<file path="src/rtl/dispatch_queue_if.sv">
// Decoder-side and dispatch-side handshake bundle for dispatch_queue.
// The slave modport is the queue. The master modport is the decoder, the RS and the ROB side.
interface dispatch_queue_if #(
  parameter int NUM_FU   = 4,
  parameter int FU_IDX_W = 3,
  parameter int ENTRY_W  = 128
);
  logic                in_valid;
  logic                in_ready;
  logic [FU_IDX_W-1:0] in_fu;
  logic [ENTRY_W-1:0]  in_payload;
  logic [NUM_FU-1:0]   rs_full;
  logic                rob_full;
  logic                out_valid;
  logic [FU_IDX_W-1:0] out_fu;
  logic [ENTRY_W-1:0]  out_payload;
  logic [NUM_FU-1:0]   rs_load;
  logic                rob_alloc;

  modport slave (
    input  in_valid, in_fu, in_payload, rs_full, rob_full,
    output in_ready, out_valid, out_fu, out_payload, rs_load, rob_alloc
  );

  modport master (
    output in_valid, in_fu, in_payload, rs_full, rob_full,
    input  in_ready, out_valid, out_fu, out_payload, rs_load, rob_alloc
  );
endinterface

</file>
<file path="src/rtl/dispatch_queue.sv">
// In-order DEPTH-entry dispatch queue between the decoder and NUM_FU reservation stations.
// It dispatches at most one head entry per cycle and counts the cycles in which the head is blocked.
module dispatch_queue #(
  parameter int DEPTH    = 8,
  parameter int NUM_FU   = 4,
  parameter int FU_IDX_W = 3,
  parameter int ENTRY_W  = 128,
  parameter int CNT_W    = 16
) (
  input  logic                   clk,
  input  logic                   reset,
  dispatch_queue_if.slave        dq,
  input  logic                   flush,
  output logic                   stall,
  output logic [$clog2(DEPTH):0] count,
  output logic [CNT_W-1:0]       blocked_cycles
);
  localparam int PTR_W = $clog2(DEPTH);

  logic [ENTRY_W-1:0]  payload_mem [DEPTH];
  logic [FU_IDX_W-1:0] fu_mem      [DEPTH];
  logic [PTR_W-1:0]    head;
  logic [PTR_W-1:0]    tail;
  logic                full;
  logic                in_ready_c;
  logic                out_valid_c;
  logic                enq;
  logic                rs_ok;
  logic                fire;
  logic [NUM_FU-1:0]   rs_load_c;

  assign full        = (count == (PTR_W+1)'(DEPTH));
  assign in_ready_c  = !full && !flush;
  assign out_valid_c = (count != '0);
  assign enq         = dq.in_valid && in_ready_c;

  // An FU index outside the RS range is a ROB-only entry, so no RS can hold it back.
  always_comb begin
    rs_ok     = 1'b1;
    rs_load_c = '0;
    for (int i = 0; i < NUM_FU; i++) begin
      if (fu_mem[head] == FU_IDX_W'(i)) rs_ok = !dq.rs_full[i];
    end
    fire = out_valid_c && !flush && !dq.rob_full && rs_ok;
    for (int i = 0; i < NUM_FU; i++) begin
      if (fire && fu_mem[head] == FU_IDX_W'(i)) rs_load_c[i] = 1'b1;
    end
  end

  assign dq.in_ready    = in_ready_c;
  assign dq.out_valid   = out_valid_c;
  assign dq.out_fu      = fu_mem[head];
  assign dq.out_payload = payload_mem[head];
  assign dq.rs_load     = rs_load_c;
  assign dq.rob_alloc   = fire;
  assign stall          = !in_ready_c;

  // Payload storage is deliberately left out of reset.
  always_ff @(posedge clk) begin
    if (enq) begin
      payload_mem[tail] <= dq.in_payload;
      fu_mem[tail]      <= dq.in_fu;
    end
  end

  always_ff @(posedge clk or negedge reset) begin
    if (!reset) begin
      head           <= '0;
      tail           <= '0;
      count          <= '0;
      blocked_cycles <= '0;
    end else begin
      if (out_valid_c && !fire && !flush && blocked_cycles != '1)
        blocked_cycles <= blocked_cycles + 1'b1;
      if (flush) begin
        head  <= '0;
        tail  <= '0;
        count <= '0;
      end else begin
        if (enq)  tail <= tail + 1'b1;
        if (fire) head <= head + 1'b1;
        if (enq && !fire)      count <= count + 1'b1;
        else if (fire && !enq) count <= count - 1'b1;
      end
    end
  end
endmodule

</file>
<file path="src/flat_wrapper.sv">
// flat-port wrapper written by rule: the top's interface ports become plain ports
module dispatch_queue_flat 
#(
  parameter int DEPTH    = 8,
  parameter int NUM_FU   = 4,
  parameter int FU_IDX_W = 3,
  parameter int ENTRY_W  = 128,
  parameter int CNT_W    = 16
)
  (clk, reset, flush, stall, count, blocked_cycles, dq_in_valid, dq_in_fu, dq_in_payload, dq_rs_full, dq_rob_full, dq_in_ready, dq_out_valid, dq_out_fu, dq_out_payload, dq_rs_load, dq_rob_alloc);
  dispatch_queue_if #(.NUM_FU(NUM_FU), .FU_IDX_W(FU_IDX_W), .ENTRY_W(ENTRY_W)) dq_i ();
  input  logic clk;
  input  logic reset;
  input  logic flush;
  output logic stall;
  output logic [$clog2(DEPTH):0] count;
  output logic [CNT_W-1:0] blocked_cycles;
  input wire logic [$bits(dq_i.in_valid)-1:0] dq_in_valid;
  input wire logic [$bits(dq_i.in_fu)-1:0] dq_in_fu;
  input wire logic [$bits(dq_i.in_payload)-1:0] dq_in_payload;
  input wire logic [$bits(dq_i.rs_full)-1:0] dq_rs_full;
  input wire logic [$bits(dq_i.rob_full)-1:0] dq_rob_full;
  output wire logic [$bits(dq_i.in_ready)-1:0] dq_in_ready;
  output wire logic [$bits(dq_i.out_valid)-1:0] dq_out_valid;
  output wire logic [$bits(dq_i.out_fu)-1:0] dq_out_fu;
  output wire logic [$bits(dq_i.out_payload)-1:0] dq_out_payload;
  output wire logic [$bits(dq_i.rs_load)-1:0] dq_rs_load;
  output wire logic [$bits(dq_i.rob_alloc)-1:0] dq_rob_alloc;
  assign dq_i.in_valid = dq_in_valid;
  assign dq_i.in_fu = dq_in_fu;
  assign dq_i.in_payload = dq_in_payload;
  assign dq_i.rs_full = dq_rs_full;
  assign dq_i.rob_full = dq_rob_full;
  assign dq_in_ready = dq_i.in_ready;
  assign dq_out_valid = dq_i.out_valid;
  assign dq_out_fu = dq_i.out_fu;
  assign dq_out_payload = dq_i.out_payload;
  assign dq_rs_load = dq_i.rs_load;
  assign dq_rob_alloc = dq_i.rob_alloc;
  dispatch_queue #(.DEPTH(DEPTH), .NUM_FU(NUM_FU), .FU_IDX_W(FU_IDX_W), .ENTRY_W(ENTRY_W), .CNT_W(CNT_W)) u_core (.clk(clk), .reset(reset), .dq(dq_i), .flush(flush), .stall(stall), .count(count), .blocked_cycles(blocked_cycles));
endmodule
</file>
<file path="config.mk">
export PLATFORM = asap7
export DESIGN_NAME = dispatch_queue_flat
export DESIGN_NICKNAME = d
export VERILOG_FILES = /design/src/rtl/dispatch_queue_if.sv /design/src/rtl/dispatch_queue.sv /design/src/flat_wrapper.sv
export SDC_FILE = /design/constraint.sdc
export NUM_CORES = 1
export LEC_CHECK = 0
export ABC_CLOCK_PERIOD_IN_PS = 535
export BUFFER_PORTS_ARGS = -buffer_cell BUFx2_ASAP7_75t_R
export CAP_MARGIN = 10
export CORE_MARGIN = 1
export CORE_UTILIZATION = 61
export CORNER = TC
export DETAILED_ROUTE_END_ITERATION = 10
export GPL_TIMING_DRIVEN = 0
export PLACE_DENSITY_LB_ADDON = 0.08
export SLEW_MARGIN = 5
export SYNTH_ARGS = -nofsm -noshare
export SYNTH_HDL_FRONTEND = slang
export SYNTH_SLANG_ARGS = --single-unit
</file>
<file path="constraint.sdc">
# times in ps, capacitances in fF
create_clock -name clk -period 535 [get_ports clk]
set_input_delay 53.5 -clock clk [delete_from_list [all_inputs] [get_ports clk]]
set_output_delay 53.5 -clock clk [all_outputs]
set_load 5 [all_outputs]
</file>
=== Yosys cells after proc, flatten, opt, wreduce, memory -nomap -nowiden ===
Memories as Yosys holds them, arrays and structs flattened.
Index checks and enable logic that the tools add are counted.

* Register bits: 26
* Bits in latches: 0
* Memory bits (writable): 1048
* ROM bits: 0
* Bits of input ports: 140
* Output and inout port bits: 159
* Memories: 2

{| class="wikitable"
|+ Memory list
! memory !! depth !! width !! rd ports !! clocked after memory_dff !! write ports !! RTL line !! RTL
|-
| u_core.payload_mem || 8 || 128 || 1 || 0 || 1 || dispatch_queue.sv:20 || <nowiki>logic [ENTRY_W-1:0] payload_mem [DEPTH];</nowiki>
|-
| u_core.fu_mem || 8 || 3 || 1 || 0 || 1 || dispatch_queue.sv:21 || <nowiki>logic [FU_IDX_W-1:0] fu_mem [DEPTH];</nowiki>
|}

* Add/sub/neg operators: 5
* $mul: 0
* Divide/modulo/power cells: 0
* Magnitude comparators: 0
* Equality and inequality tests: 5
* Shift operators: 0
* Muxes and demuxes: 17
* Bitwise logic cells: 0
* Reductions and logical operators: 29

{| class="wikitable"
|+ Operator list
! kind !! count
|-
| 16-bit by 1-bit adder with 16-bit output, second input constant || 1
|-
| 16-bit inequality test, second input constant || 1
|-
| 1-bit logical AND || 14
|-
| 3-bit two-way mux || 4
|-
| 4-bit two-way mux || 3
|-
| 1-bit logical NOT || 10
|-
| 1-bit two-way mux || 10
|-
| 3-bit by 1-bit adder with 3-bit output, second input constant || 2
|-
| 3-bit by 2-bit == test with 1-bit output, second input constant || 2
|-
| 4-bit by 1-bit adder with 4-bit output, second input constant || 1
|-
| 4-bit == test, second input constant || 1
|-
| 2-bit nonzero test || 2
|-
| 4-bit nonzero test || 1
|-
| 4-bit by 1-bit subtractor with 4-bit output, second input constant || 1
|-
| 3-bit by 1-bit == test with 1-bit output, second input constant || 1
|-
| 3-bit logical NOT || 1
|-
| 3-bit nonzero test || 1
|}

=== Depth between registers and ports, before layout ===
Gate-level depths: netlist (run 1).
An unclocked memory read counts as a cell.

* Depth in word-level cells: 11
* Gate-level depth with buffers: 14
* Gate-level depth less buffers: 11

=== Worst setup path before layout (run 1) ===
Ideal clock, no wire load.

* Kind: register to register
* Start: register u_core.head[1]
* End: register u_core.blocked_cycles[7]
* Setup time: 28.0 ps
* Arrival time: 404.6 ps
* Data required time: 507.0 ps
* Path slack: 102.4 ps
* Cell stages (with the launch flop): 15
* Buffers on the path: 3
* Cells stage by stage: DFFASRHQNx1 -> INVx5 -> BUFx12f -> NAND2x1 -> AO33x2 -> AOI221x1 -> INVx2 -> AOI21x1 -> AO221x1 -> BUFx6f -> INVx4 -> OR3x1 -> BUFx6f -> OR5x1 -> XNOR2x1

* Cells in the longest elaborated chain, start to end: 11
* Elaborated cells on any way between the ends: 14

{| class="wikitable"
|+ Ends and longest elaborated chain
! item !! RTL line !! RTL
|-
| start: declaration || dispatch_queue.sv:22 || <nowiki>logic [PTR_W-1:0] head;</nowiki>
|-
| start signal: assignment || dispatch_queue.sv:81 || <nowiki>if (fire) head <= head + 1'b1;</nowiki>
|-
| memory 8 x 3 bit * || - ||
|-
| named net dq_out_fu[2] || flat_wrapper.sv:25 || <nowiki>output wire logic [$bits(dq_i.out_fu)-1:0] dq_out_fu;</nowiki>
|-
| 3-bit logical NOT || dispatch_queue.sv:42 || <nowiki>if (fu_mem[head] == FU_IDX_W'(i)) rs_ok = !dq.rs_full[i];</nowiki>
|-
| 1-bit two-way mux (3 in series) || dispatch_queue.sv:42 ||
|-
| 1-bit two-way mux * || dispatch_queue.sv:42 ||
|-
| 1-bit logical AND * || dispatch_queue.sv:44 || <nowiki>fire = out_valid_c && !flush && !dq.rob_full && rs_ok;</nowiki>
|-
| 1-bit logical NOT * || dispatch_queue.sv:73 || <nowiki>if (out_valid_c && !fire && !flush && blocked_cycles != '1)</nowiki>
|-
| 1-bit logical AND * (3 in series) || dispatch_queue.sv:73 ||
|-
| end signal: assignment || dispatch_queue.sv:74 || <nowiki>blocked_cycles <= blocked_cycles + 1'b1;</nowiki>
|-
| end: declaration || dispatch_queue.sv:16 || <nowiki>output logic [CNT_W-1:0] blocked_cycles</nowiki>
|}

Mark *: on every way through the listed nets, which the timed path passes. The rest lies on a longest branch.
A chain may end at the register's enable or synchronous reset.

=== Final worst setup path (run 1) ===
* Start: register u_core.head[0]
* End: output port dq_rs_load[1]

* Cells in the longest elaborated chain, start to end: 9
* Elaborated cells on any way between the ends: 12

{| class="wikitable"
|+ Ends and longest elaborated chain
! item !! RTL line !! RTL
|-
| memory 8 x 3 bit * || - ||
|-
| 3-bit logical NOT || dispatch_queue.sv:42 ||
|-
| 1-bit two-way mux (4 in series) || dispatch_queue.sv:42 ||
|-
| 1-bit logical AND || dispatch_queue.sv:44 ||
|-
| 1-bit logical AND * || dispatch_queue.sv:46 || <nowiki>if (fire && fu_mem[head] == FU_IDX_W'(i)) rs_load_c[i] = 1'b1;</nowiki>
|-
| 1-bit two-way mux * || dispatch_queue.sv:46 ||
|-
| end: declaration || flat_wrapper.sv:27 || <nowiki>output wire logic [$bits(dq_i.rs_load)-1:0] dq_rs_load;</nowiki>
|}

Mark *: on every way between the ends. The rest lies on a longest branch, timed or not.

==> impl_metrics.py, run 1 <==
metrics = {
    "setup_path": {
        "critPathKind": "reg -> out",
        "path_max_fanout": 6,
        "slowest_delay_ps": 81,
        "worstReg2RegStart": "u_core.count[0]",
        "timing.critical_path.from": "u_core.head[0]",
        "r2r-end": "u_core.payload_mem[5][96]",
        "endpoint": "dq_rs_load[1]",
        "rrSetupSlack_ps": 31,
        "crit_path_top_delay_cell": "DFFASRHQNx1",
        "start_kind": "register",
        "crit_required_ps": 482,
        "worstPathCellList": "BUFx3, AND2x4, AO33x2, OA21x2, AO221x1, AO221x1, BUFx6f, INVx8, AND3x1, BUFx3",
        "setup.worst_path.end_class": "output port",
        "arrival_ps": 474,
        "reg2reg_depth": 10,
    },
    "floorplanning": {
        "initial_utilization_pct": 61.6,
        "io_pins": 299,
        "die_area_um2": 1300,
        "core_area_um2": 1150,
        "rows": 125,
        "die_y_um": 36.0,
        "die_w_um": 36.0,
    },
    "power_and_ir_drop": {
        "p_leak_nw": 711,
        "ir_worst_vdd_uv": 4150,
        "power.density_nw_per_um2": 9580,
    },
    "cts": {
        "cts_tree": "done",
        "numCtsBuffers": 55,
        "root_buffer": "BUFx8",
        "cts_buffer_depth": 3,
        "clk_latency_ps": 112,
        "clk_pin_slew_worst_paths_ps": 20,
        "h-tree-depth": 2,
        "cts.sinks": 1074,
    },
    "sta": {
        "fin_setup_tns_ps": 0,
        "max_slew_margin_pct": 55.3,
        "rsz0062_at_grt": "yes",
        "drv_slew": 0,
        "setup_viol": 0,
        "fin_crit_sh_pct": 98.6,
        "fin_skew_ps": 12.4,
        "fin_crit_ps": 528,
        "hold_violations": 0,
        "worst_pin_slew_ps": 143,
        "layout_setup_ws_ps": 7.41,
        "fmax_mhz": 1900,
    },
    "synth": {
        "synthArstFlopShare_pct": 2.42,
        "ys_ff_latch": 1074,
        "post_synth.cell_area_avg_um2": 0.126,
        "syn_inst": 5586,
        "netlist_top_cells_area": "DFFHQNx1, AO21x1, NOR2x1",
        "synth-main-ff-cell": "DFFHQNx1",
        "syn-cell-area_um2": 706,
        "synth-seq-area-share_pct": 44.7,
        "synth_area_leader_cell": "DFFHQNx1",
        "ys_types": 39,
        "yosys.area.top_type_share_pct": 43.3,
        "yosysWarnings": 1,
    },
    "finish": {
        "nets": 6393,
        "final-seq-area_um2": 315,
        "antenna_cells": 0,
        "utilization_pct": 68.4,
        "post_route_cells_drive_above_1_share_pct": 28.8,
        "nFillCells": 6286,
        "layout_commonest_cell": "AO21x1",
        "layout_common_cells": "AO21x1, NOR2x1, DFFHQNx1",
        "multi_input_area_um2": 339,
        "fin_cells": 6609,
        "syn_to_final_growth_pct": 11.1,
    },
    "detailed_routing": {
        "drt-initial-drc-count": 1103,
        "drt_first_pass_iters": 5,
        "wire_per_inst_um": 2.63,
        "drcViolationCount": 0,
        "wirelength_um": 17400,
        "via_count": 51300,
        "ant_nets": 0,
        "via_per_inst": 7.77,
    },
    "place": {
        "hpwl_um": 12000,
        "port_buffers": 297,
        "gp_congestion": 0.597,
        "placed_cells_incl_taps": 6221,
        "place_ws_ps": 33.0,
    },
    "global_route": {
        "grt_use_m2_pct": 37.2,
        "grt_usage_pct": 15.6,
        "grt_use_m4_pct": 2.87,
        "grt_max_degree": 27,
        "grt_pass1_vias": 45900,
        "busiest_layer": "M2",
        "grt_remaining_overflow": 0,
        "grt_pass1_wl_um": 25800,
        "m3_usage_pct": 33.0,
    },
    "job": {
        "maxCapViolCount": 0,
    },
    "hold_path": {
        "hold_depth": 4,
        "hold_class": "in -> reg",
        "hold_start": "dq_in_payload[111]",
    },
    "status": {
        "outcome": "finished clean",
    },
}
[cells in the mapped netlist, types with 2 or more instances]
| cell type | n |
|---|---|
| XNOR2x2 | 9 |
| INVx3 | 2 |
| OR5x1 | 3 |
| OR2x2 | 133 |
| AOI221x1 | 2 |
| AND3x1 | 12 |
| DFFASRHQNx1 | 26 |
| AND4x1 | 7 |
| AOI21x1 | 4 |
| OR3x1 | 146 |
| AO21x1 | 1177 |
| OA211x2 | 388 |
| AND2x2 | 16 |
| INVx1 | 416 |
| BUFx6f | 5 |
| NOR2x1 | 1059 |
| OAI21x1 | 132 |
| AO221x1 | 2 |
| AO33x2 | 3 |
| AND2x4 | 2 |
| XNOR2x1 | 4 |
| OA21x2 | 134 |
| OR4x1 | 5 |
| BUFx2 | 430 |
| DFFHQNx1 | 1048 |
| NAND2x1 | 408 |
[how the worst min path moves through the flow]
stage	endpoint
floorplan	u_core.blocked_cycles[0]
global placement	u_core.blocked_cycles[14]
detailed placement	u_core.blocked_cycles[14]
CTS	u_core.payload_mem[3][111]
global route	u_core.payload_mem[2][101]
finish	u_core.payload_mem[3][111]
[through the flow]
| stage | total power, mW | instance area, µm² | hold slack [ps] |
|---|---|---|---|
| floorplan | 5.43 | 707 | 32.3 |
| global placement | 5.79 | 738 | 61.5 |
| detailed placement | 5.81 | 738 | 62.6 |
| CTS | 7.50 | 783 | 0.00819 |
| global route | 7.69 | 784 | 0.869 |
| finish | 7.51 | 784 | 7.33 |
[power by group]
| part | total (mW) | internal, mW | leakage, nW | switching (mW) |
|---|---|---|---|---|
| Combinational | 2.16 | 1.17 | 437 | 0.997 |
| Sequential | 3.63 | 3.23 | 238 | 0.401 |
| Clock | 1.72 | 0.886 | 35.6 | 0.832 |
| Total | 7.51 | 5.28 | 711 | 2.23 |
[repair_timing]
| item | in CTS | in global routing |
|---|---|---|
| resized for setup | 58 | 36 |
| hold buffers | 279 | 0 |
| gates cloned | 1 | 0 |
| endpoints found under the hold margin | 1078 | 0 |
| pin swaps | 3 | 5 |
| endpoints found under the setup margin | 132 | 126 |
| setup buffers | 7 | 2 |
[registers in the layout (all words and copies together) (netlist names)]
name	cells
u_core.fu_mem	24
u_core.count	4
u_core.payload_mem	1024
u_core.blocked_cycles	16
u_core.head	3
u_core.tail	3
[per-layer routing]
| layer | part of all wire [%] | wire (µm) | up-vias |
|---|---|---|---|
| M2 | 37 | 6390 | 27900 |
| M3 | 49 | 8570 | 3330 |
| M7 | 0.058 | 10 | - |
| M4 | 11 | 1930 | 374 |
| M1 | - | - | 19700 |
| M6 | 0 | 0 | 2 |
| M5 | 2.6 | 444 | 2 |
[kinds of logic after synthesis]
| logic type | synth area share, % |
|---|---|
| AO/OA/AOI/OAI | 25.4 |
| XOR/XNOR | 0.304 |
| buffers and inverters | 7.26 |
| flip-flops | 44.7 |
| other | 0.00620 |
| AND/OR/NAND/NOR | 22.3 |
[area by class of cell]
class                      count  area share, %
multi-input combinational   3651           43.2
sequential                  1074           40.2
timing repair buffer         586           5.47
buffer                       438           4.37
clock buffer                  91           2.90
inverter                     421           2.38
tap                          313           1.16
tie                           26          0.145
clock inverter                 9         0.0948
[critical path, delay by kind of cell, from the launching register on]
family | cells | cell delay, ps
buf+inv | 4 | 85
flops | 1 | 81
compound gates | 4 | 150
simple gates | 2 | 43
(Power assumes the default switching activity.)
==> run 2, diff against run 1 <==
--- a/config.mk
+++ b/config.mk
@@ -5,11 +5,11 @@
 export SDC_FILE = /design/constraint.sdc
 export NUM_CORES = 1
 export LEC_CHECK = 0
-export ABC_CLOCK_PERIOD_IN_PS = 535
+export ABC_CLOCK_PERIOD_IN_PS = 528
 export BUFFER_PORTS_ARGS = -buffer_cell BUFx2_ASAP7_75t_R
 export CAP_MARGIN = 10
 export CORE_MARGIN = 1
-export CORE_UTILIZATION = 61
+export CORE_UTILIZATION = 60
 export CORNER = TC
 export DETAILED_ROUTE_END_ITERATION = 10
 export GPL_TIMING_DRIVEN = 0
==> constraint.sdc (replaced) <==
# times in ps, capacitances in fF
create_clock -name clk -period 528 [get_ports clk]
set_input_delay 52.8 -clock clk [delete_from_list [all_inputs] [get_ports clk]]
set_output_delay 52.8 -clock clk [all_outputs]
set_load 5 [all_outputs]
==> run 2 against run 1 <==
Via count grew 0.47%; cell count is the same; worst setup slack gained 1.9 ps; count of clock-buffer cells in the layout shrank 3; combinational power grew 2%; critical path type unchanged; sequential power grew 1%; clock power grew 8%; non-clock buffer count shrank 8; flip-flop and latch count is the same; highest routed layer unchanged.
==> impl_metrics.py, run 2 (same netlist as run 1, synthesis figures left out) <==
metrics = {
    "detailed_routing": {
        "drcViolationCount": 0,
        "ant_nets": 0,
        "wirelength_um": 17400,
        "via_per_inst": 7.80,
        "drt_first_pass_iters": 5,
        "via_count": 51600,
        "wire_per_inst_um": 2.63,
        "drt-initial-drc-count": 1251,
    },
    "finish": {
        "largest_register_ffs": 1024,
        "layout_common_cells": "AO21x1, NOR2x1, DFFHQNx1",
        "syn_to_final_growth_pct": 11.5,
        "layout_commonest_cell": "AO21x1",
        "top_regs": "u_core.payload_mem: 1024 flops, u_core.fu_mem: 24 flops, u_core.blocked_cycles: 16 flops",
        "post_route_cells_drive_above_1_share_pct": 28.8,
        "multi_input_area_um2": 339,
        "nets": 6387,
        "final-seq-area_um2": 315,
        "largest_register": "u_core.payload_mem",
        "nFillCells": 6267,
        "fin_cells": 6609,
        "antenna_cells": 0,
    },
    "cts": {
        "cts.sinks": 1074,
        "clk_latency_ps": 111,
        "h-tree-depth": 2,
        "root_buffer": "BUFx8",
        "cts_tree": "done",
        "clk_pin_slew_worst_paths_ps": 25,
        "numCtsBuffers": 57,
        "cts_buffer_depth": 3,
    },
    "floorplanning": {
        "die_w_um": 36.3,
        "initial_utilization_pct": 60.6,
        "io_pins": 299,
        "rows": 126,
        "die_area_um2": 1320,
        "die_y_um": 36.3,
        "core_area_um2": 1160,
    },
    "sta": {
        "layout_setup_ws_ps": 9.31,
        "hold_violations": 0,
        "fin_setup_tns_ps": 0,
        "worst_pin_slew_ps": 137,
        "max_slew_margin_pct": 57.3,
        "fin_crit_ps": 519,
        "rsz0062_at_grt": "yes",
        "drv_slew": 0,
        "setup_viol": 0,
        "fin_skew_ps": 11.1,
        "fin_crit_sh_pct": 98.2,
        "fmax_mhz": 1930,
    },
    "setup_path": {
        "crit_required_ps": 475,
        "timing.critical_path.from": "u_core.head[0]",
        "reg2reg_depth": 11,
        "arrival_ps": 466,
        "critPathKind": "reg -> out",
        "start_kind": "register",
        "rrSetupSlack_ps": 30,
        "r2r-end": "u_core.payload_mem[5][125]",
        "endpoint": "dq_rs_load[1]",
        "setup.worst_path.end_class": "output port",
        "path_max_fanout": 6,
        "worstReg2RegStart": "u_core.count[0]",
    },
    "hold_path": {
        "hold_depth": 4,
        "hold_class": "in -> reg",
    },
    "place": {
        "port_buffers": 297,
        "place_ws_ps": 28.5,
        "placed_cells_incl_taps": 6224,
        "hpwl_um": 12100,
        "gp_congestion": 0.598,
    },
    "power_and_ir_drop": {
        "power.density_nw_per_um2": 9830,
        "p_leak_nw": 717,
        "ir_worst_vdd_uv": 4960,
    },
    "global_route": {
        "grt_remaining_overflow": 0,
        "grt_max_degree": 27,
        "grt_pass1_wl_um": 25800,
        "grt_pass1_vias": 45700,
        "grt_usage_pct": 15.5,
    },
    "job": {
        "maxCapViolCount": 0,
    },
    "status": {
        "outcome": "finished clean",
    },
}
[run 2: cell count changes in the layout (fill, tap and decap cells not counted), sizes merged]
| cell | change |
|---|---|
| BUF | -11 |
| INV | +7 |
| CKINVDC | +1 |
[run 2: worst max-delay path, cell delays in order (launching register included)]
cell and delay [ps]:
DFFASRHQNx1 81, BUFx6f 30, NAND2x1 8, OA211x2 35, OR3x1 36, AND2x4 25
AND2x4 19, AO221x1 33, BUFx6f 22, INVx8 10, AND3x1 25, BUFx3 24
[run 2: stage by stage]
step / util, % / area [µm²] / hold WS (ps) / total power [mW]
2_1_floorplan: - / 707 / 31.6 / 5.50
3_3_place_gp: 63.3 / 738 / 60.6 / 5.87
3_5_place_dp: 63.3 / 738 / 61.5 / 5.89
4_1_cts: 67.4 / 785 / 0.127 / 7.72
5_1_grt: 67.6 / 787 / 1.85 / 7.92
6_report: 67.6 / 787 / 4.93 / 7.74
[run 2: area by class of cell]
type	instances	area share, %
plain buffers	438	4.40
clock buffers	88	3.12
clock inverters	17	0.206
inverters	421	2.37
multi-input cells	3651	43.1
flip-flops and latches	1074	40.1
well taps	316	1.17
tie cells	26	0.145
repair buffers	578	5.40
[run 2: how the worst min path moves through the flow]
stage | from | to | slack (ps)
2_1_floorplan | reset | u_core.blocked_cycles[0] | 32
3_3_place_gp | u_core.blocked_cycles[14] | u_core.blocked_cycles[14] | 61
3_5_place_dp | u_core.blocked_cycles[14] | u_core.blocked_cycles[14] | 61
4_1_cts | dq_in_payload[93] | u_core.payload_mem[4][93] | 0.1
5_1_grt | dq_in_payload[117] | u_core.payload_mem[4][117] | 2
6_report | dq_in_payload[114] | u_core.payload_mem[4][114] | 5
[run 2: metal layers]
layer  track usage (%)  wire (µm)
M2                36.6       6370
M5                2.52        430
M4                3.36       2010
M7              0.0590          2
M6                   0          0
M3                32.7       8590
[run 2: where the power goes]
| group | leakage [nW] | internal [mW] | switching (mW) |
|---|---|---|---|
| Combinational | 439 | 1.18 | 1.01 |
| Sequential | 238 | 3.27 | 0.406 |
| Clock | 39.9 | 0.995 | 0.864 |
[run 2: repair_timing]
item,CTS,global route
resized for setup,65,53
gates cloned,2,0
endpoints found under the setup margin,132,132
hold buffers,269,0
setup buffers,6,4
pin swaps,2,6
endpoints found under the hold margin,1078,0
==> run 3, diff against run 2 <==
--- a/config.mk
+++ b/config.mk
@@ -5,6 +5,7 @@
 export SDC_FILE = /design/constraint.sdc
 export NUM_CORES = 1
 export LEC_CHECK = 0
+export ABC_AREA = 1
 export ABC_CLOCK_PERIOD_IN_PS = 528
 export BUFFER_PORTS_ARGS = -buffer_cell BUFx2_ASAP7_75t_R
 export CAP_MARGIN = 10
==> run 3 against run 2 <==
First-iteration DRC count shrank 14%; synthesized cell count decreased by 8.2%; count of clock-buffer cells in the layout rose by 8; clock skew rose by 0.88 ps; hold slack improved by 0.66 ps; critical path depth shrank 3; combinational power up 51%; highest routed layer unchanged.
==> impl_metrics.py, run 3 <==
metrics = {
    "status": {
        "outcome": "finished clean",
    },
    "sta": {
        "whs_ps": 5.59,
        "fin_skew_ps": 12.0,
        "fin_crit_ps": 520,
        "drv_slew": 0,
        "layout_setup_ws_ps": 7.95,
        "max_slew_margin_pct": 62.3,
        "fin_crit_sh_pct": 98.5,
        "fmax_mhz": 1920,
        "setup_viol": 0,
        "rsz0062_at_grt": "yes",
        "hold_violations": 0,
        "worst_pin_slew_ps": 121,
    },
    "synth": {
        "netlist_top_cells_area": "DFFHQNx1, AO21x1, NOR2x1",
        "synth-seq-area-share_pct": 46.4,
        "post_synth.cell_area_avg_um2": 0.133,
        "synth-main-ff-cell": "DFFHQNx1",
        "syn-cell-area_um2": 680,
        "yosys.area.top_type_share_pct": 45.0,
        "synth_area_leader_cell": "DFFHQNx1",
        "yosysWarnings": 1,
        "yosysMostFrequentCell": "AO21x1",
        "ys_types": 38,
        "syn_inst": 5128,
        "synth_common_cells": "AO21x1, NOR2x1, DFFHQNx1",
        "ys_ff_latch": 1074,
        "synthArstFlopShare_pct": 2.42,
    },
    "power_and_ir_drop": {
        "power.total_mw": 9.11,
        "p_leak_nw": 675,
        "power.density_nw_per_um2": 12000,
        "ir_worst_vdd_uv": 4520,
    },
    "floorplanning": {
        "die_y_um": 35.7,
        "die_w_um": 35.7,
        "rows": 124,
        "io_pins": 299,
        "initial_utilization_pct": 60.4,
        "core_area_um2": 1120,
        "die_area_um2": 1270,
    },
    "finish": {
        "layout_common_cells": "AO21x1, NOR2x1, DFFHQNx1",
        "post_route_cells_drive_above_1_share_pct": 23.9,
        "largest_register_ffs": 1024,
        "largest_register": "u_core.payload_mem",
        "nets": 5927,
        "utilization_pct": 67.3,
        "layout_commonest_cell": "AO21x1",
        "antenna_cells": 0,
        "top_regs": "u_core.payload_mem: 1024 flops, u_core.fu_mem: 24 flops, u_core.blocked_cycles: 16 flops",
        "syn_to_final_growth_pct": 11.3,
        "nFillCells": 6191,
    },
    "cts": {
        "clk_pin_slew_worst_paths_ps": 20,
        "numCtsBuffers": 56,
        "cts.sinks": 1074,
        "root_buffer": "BUFx8",
        "cts_tree": "done",
        "cts_buffer_depth": 3,
        "clk_latency_ps": 111,
        "h-tree-depth": 2,
    },
    "hold_path": {
        "hold_class": "in -> reg",
        "hold_start": "dq_in_payload[115]",
    },
    "place": {
        "hpwl_um": 12400,
        "place_ws_ps": 67.5,
        "port_buffers": 298,
        "gp_congestion": 0.611,
    },
    "setup_path": {
        "path_max_fanout": 10,
        "setup.worst_path.end_class": "output port",
        "crit_required_ps": 475,
        "timing.critical_path.from": "u_core.head[1]",
        "critPathKind": "reg -> out",
        "worstReg2RegStart": "u_core.head[0]",
        "start_kind": "register",
        "arrival_ps": 467,
    },
    "detailed_routing": {
        "wirelength_um": 18200,
        "ant_nets": 0,
        "drt-initial-drc-count": 1077,
        "drcViolationCount": 0,
        "via_per_inst": 8.23,
        "drt_first_pass_iters": 5,
        "wire_per_inst_um": 2.96,
        "via_count": 50500,
    },
    "job": {
        "maxCapViolCount": 0,
    },
    "global_route": {
        "grt_remaining_overflow": 0,
        "grt_max_degree": 27,
        "grt_pass1_wl_um": 26200,
        "grt_usage_pct": 16.6,
        "grt_pass1_vias": 43900,
    },
}
## run 3: timing repair
action                     in CTS  in global routing
hold buffers                  276                  0
pin swaps                       0                  2
hold endpoints to repair     1083                  0
resized for setup              29                 30
setup buffers                   0                  3
setup endpoints to repair     125                124
## run 3: where the power goes
group	internal, mW	total [mW]	switching [mW]
Sequential	3.58	4.05	0.462
Combinational	1.67	3.32	1.65
Clock	0.905	1.74	0.840
Total	6.16	9.11	2.95
## run 3: kinds of logic after synthesis
family,synth area share [%]
other,0.00644
buffers and inverters,6.60
XOR/XNOR,0.330
flip-flops,46.4
AND/OR/NAND/NOR,15.7
AO/OA/AOI/OAI,30.9
adder cells (fa/ha/maj),0.0193
## run 3: layout make-up
cell class                 count  area, µm²  area share, %
tie                           26       1.14          0.150
timing repair buffer         577       42.2           5.58
clock buffer                  96       23.0           3.04
buffer                       412       31.8           4.20
multi-input combinational   3326        319           42.2
clock inverter                 7      0.612         0.0809
inverter                     314       13.9           1.84
sequential                  1074        315           41.7
tap                          311       9.07           1.20
## run 3: final timing paths
kind / to / slack [ps] / cells past startpoint
setup / recovery: dq_out_payload[0] / 8 / 8
hold / removal: u_core.payload_mem[7][115] / 6 / 4
setup reg to reg: u_core.blocked_cycles[10] / 74 / 16
hold reg to reg: u_core.blocked_cycles[10] / 62 / 1
max in group asynchronous: u_core.head[2] / 472 / 5
min in group asynchronous: u_core.blocked_cycles[6] / 21 / 5
## run 3: metal layers
metal | track usage [%] | vias to the layer above | routed length [µm] | share of wire [%]
M4 | 4.29 | 377 | 2360 | 13
M5 | 2.87 | 10 | 477 | 2.6
M3 | 34.4 | 3764 | 8790 | 48
M2 | 39.2 | 27800 | 6520 | 36
M1 | - | 18500 | - | -
M6 | 0.00490 | 2 | 5 | 0.028
M7 | 0.0568 | - | 7 | 0.039
## run 3: metrics by stage
| step | setup TNS, ps | cells | cell area (µm²) |
|---|---|---|---|
| after floorplan | 0 | 5153 | 681 |
| after detailed placement | 0 | 5762 | 712 |
| after CTS | 0 | 6140 | 756 |
| final | 0 | 6143 | 757 |
| after global routing | -0.125 | 6143 | 757 |
| after global placement | 0 | 5762 | 712 |
## run 3: worst max-delay path, stage by stage (launching register included)
cell	delay, ps
DFFASRHQNx1	61
BUFx6f	27
BUFx3	31
BUFx2	49
BUFx3	41
BUFx2	44
AO21x1	34
AOI22x1	26
BUFx3	33
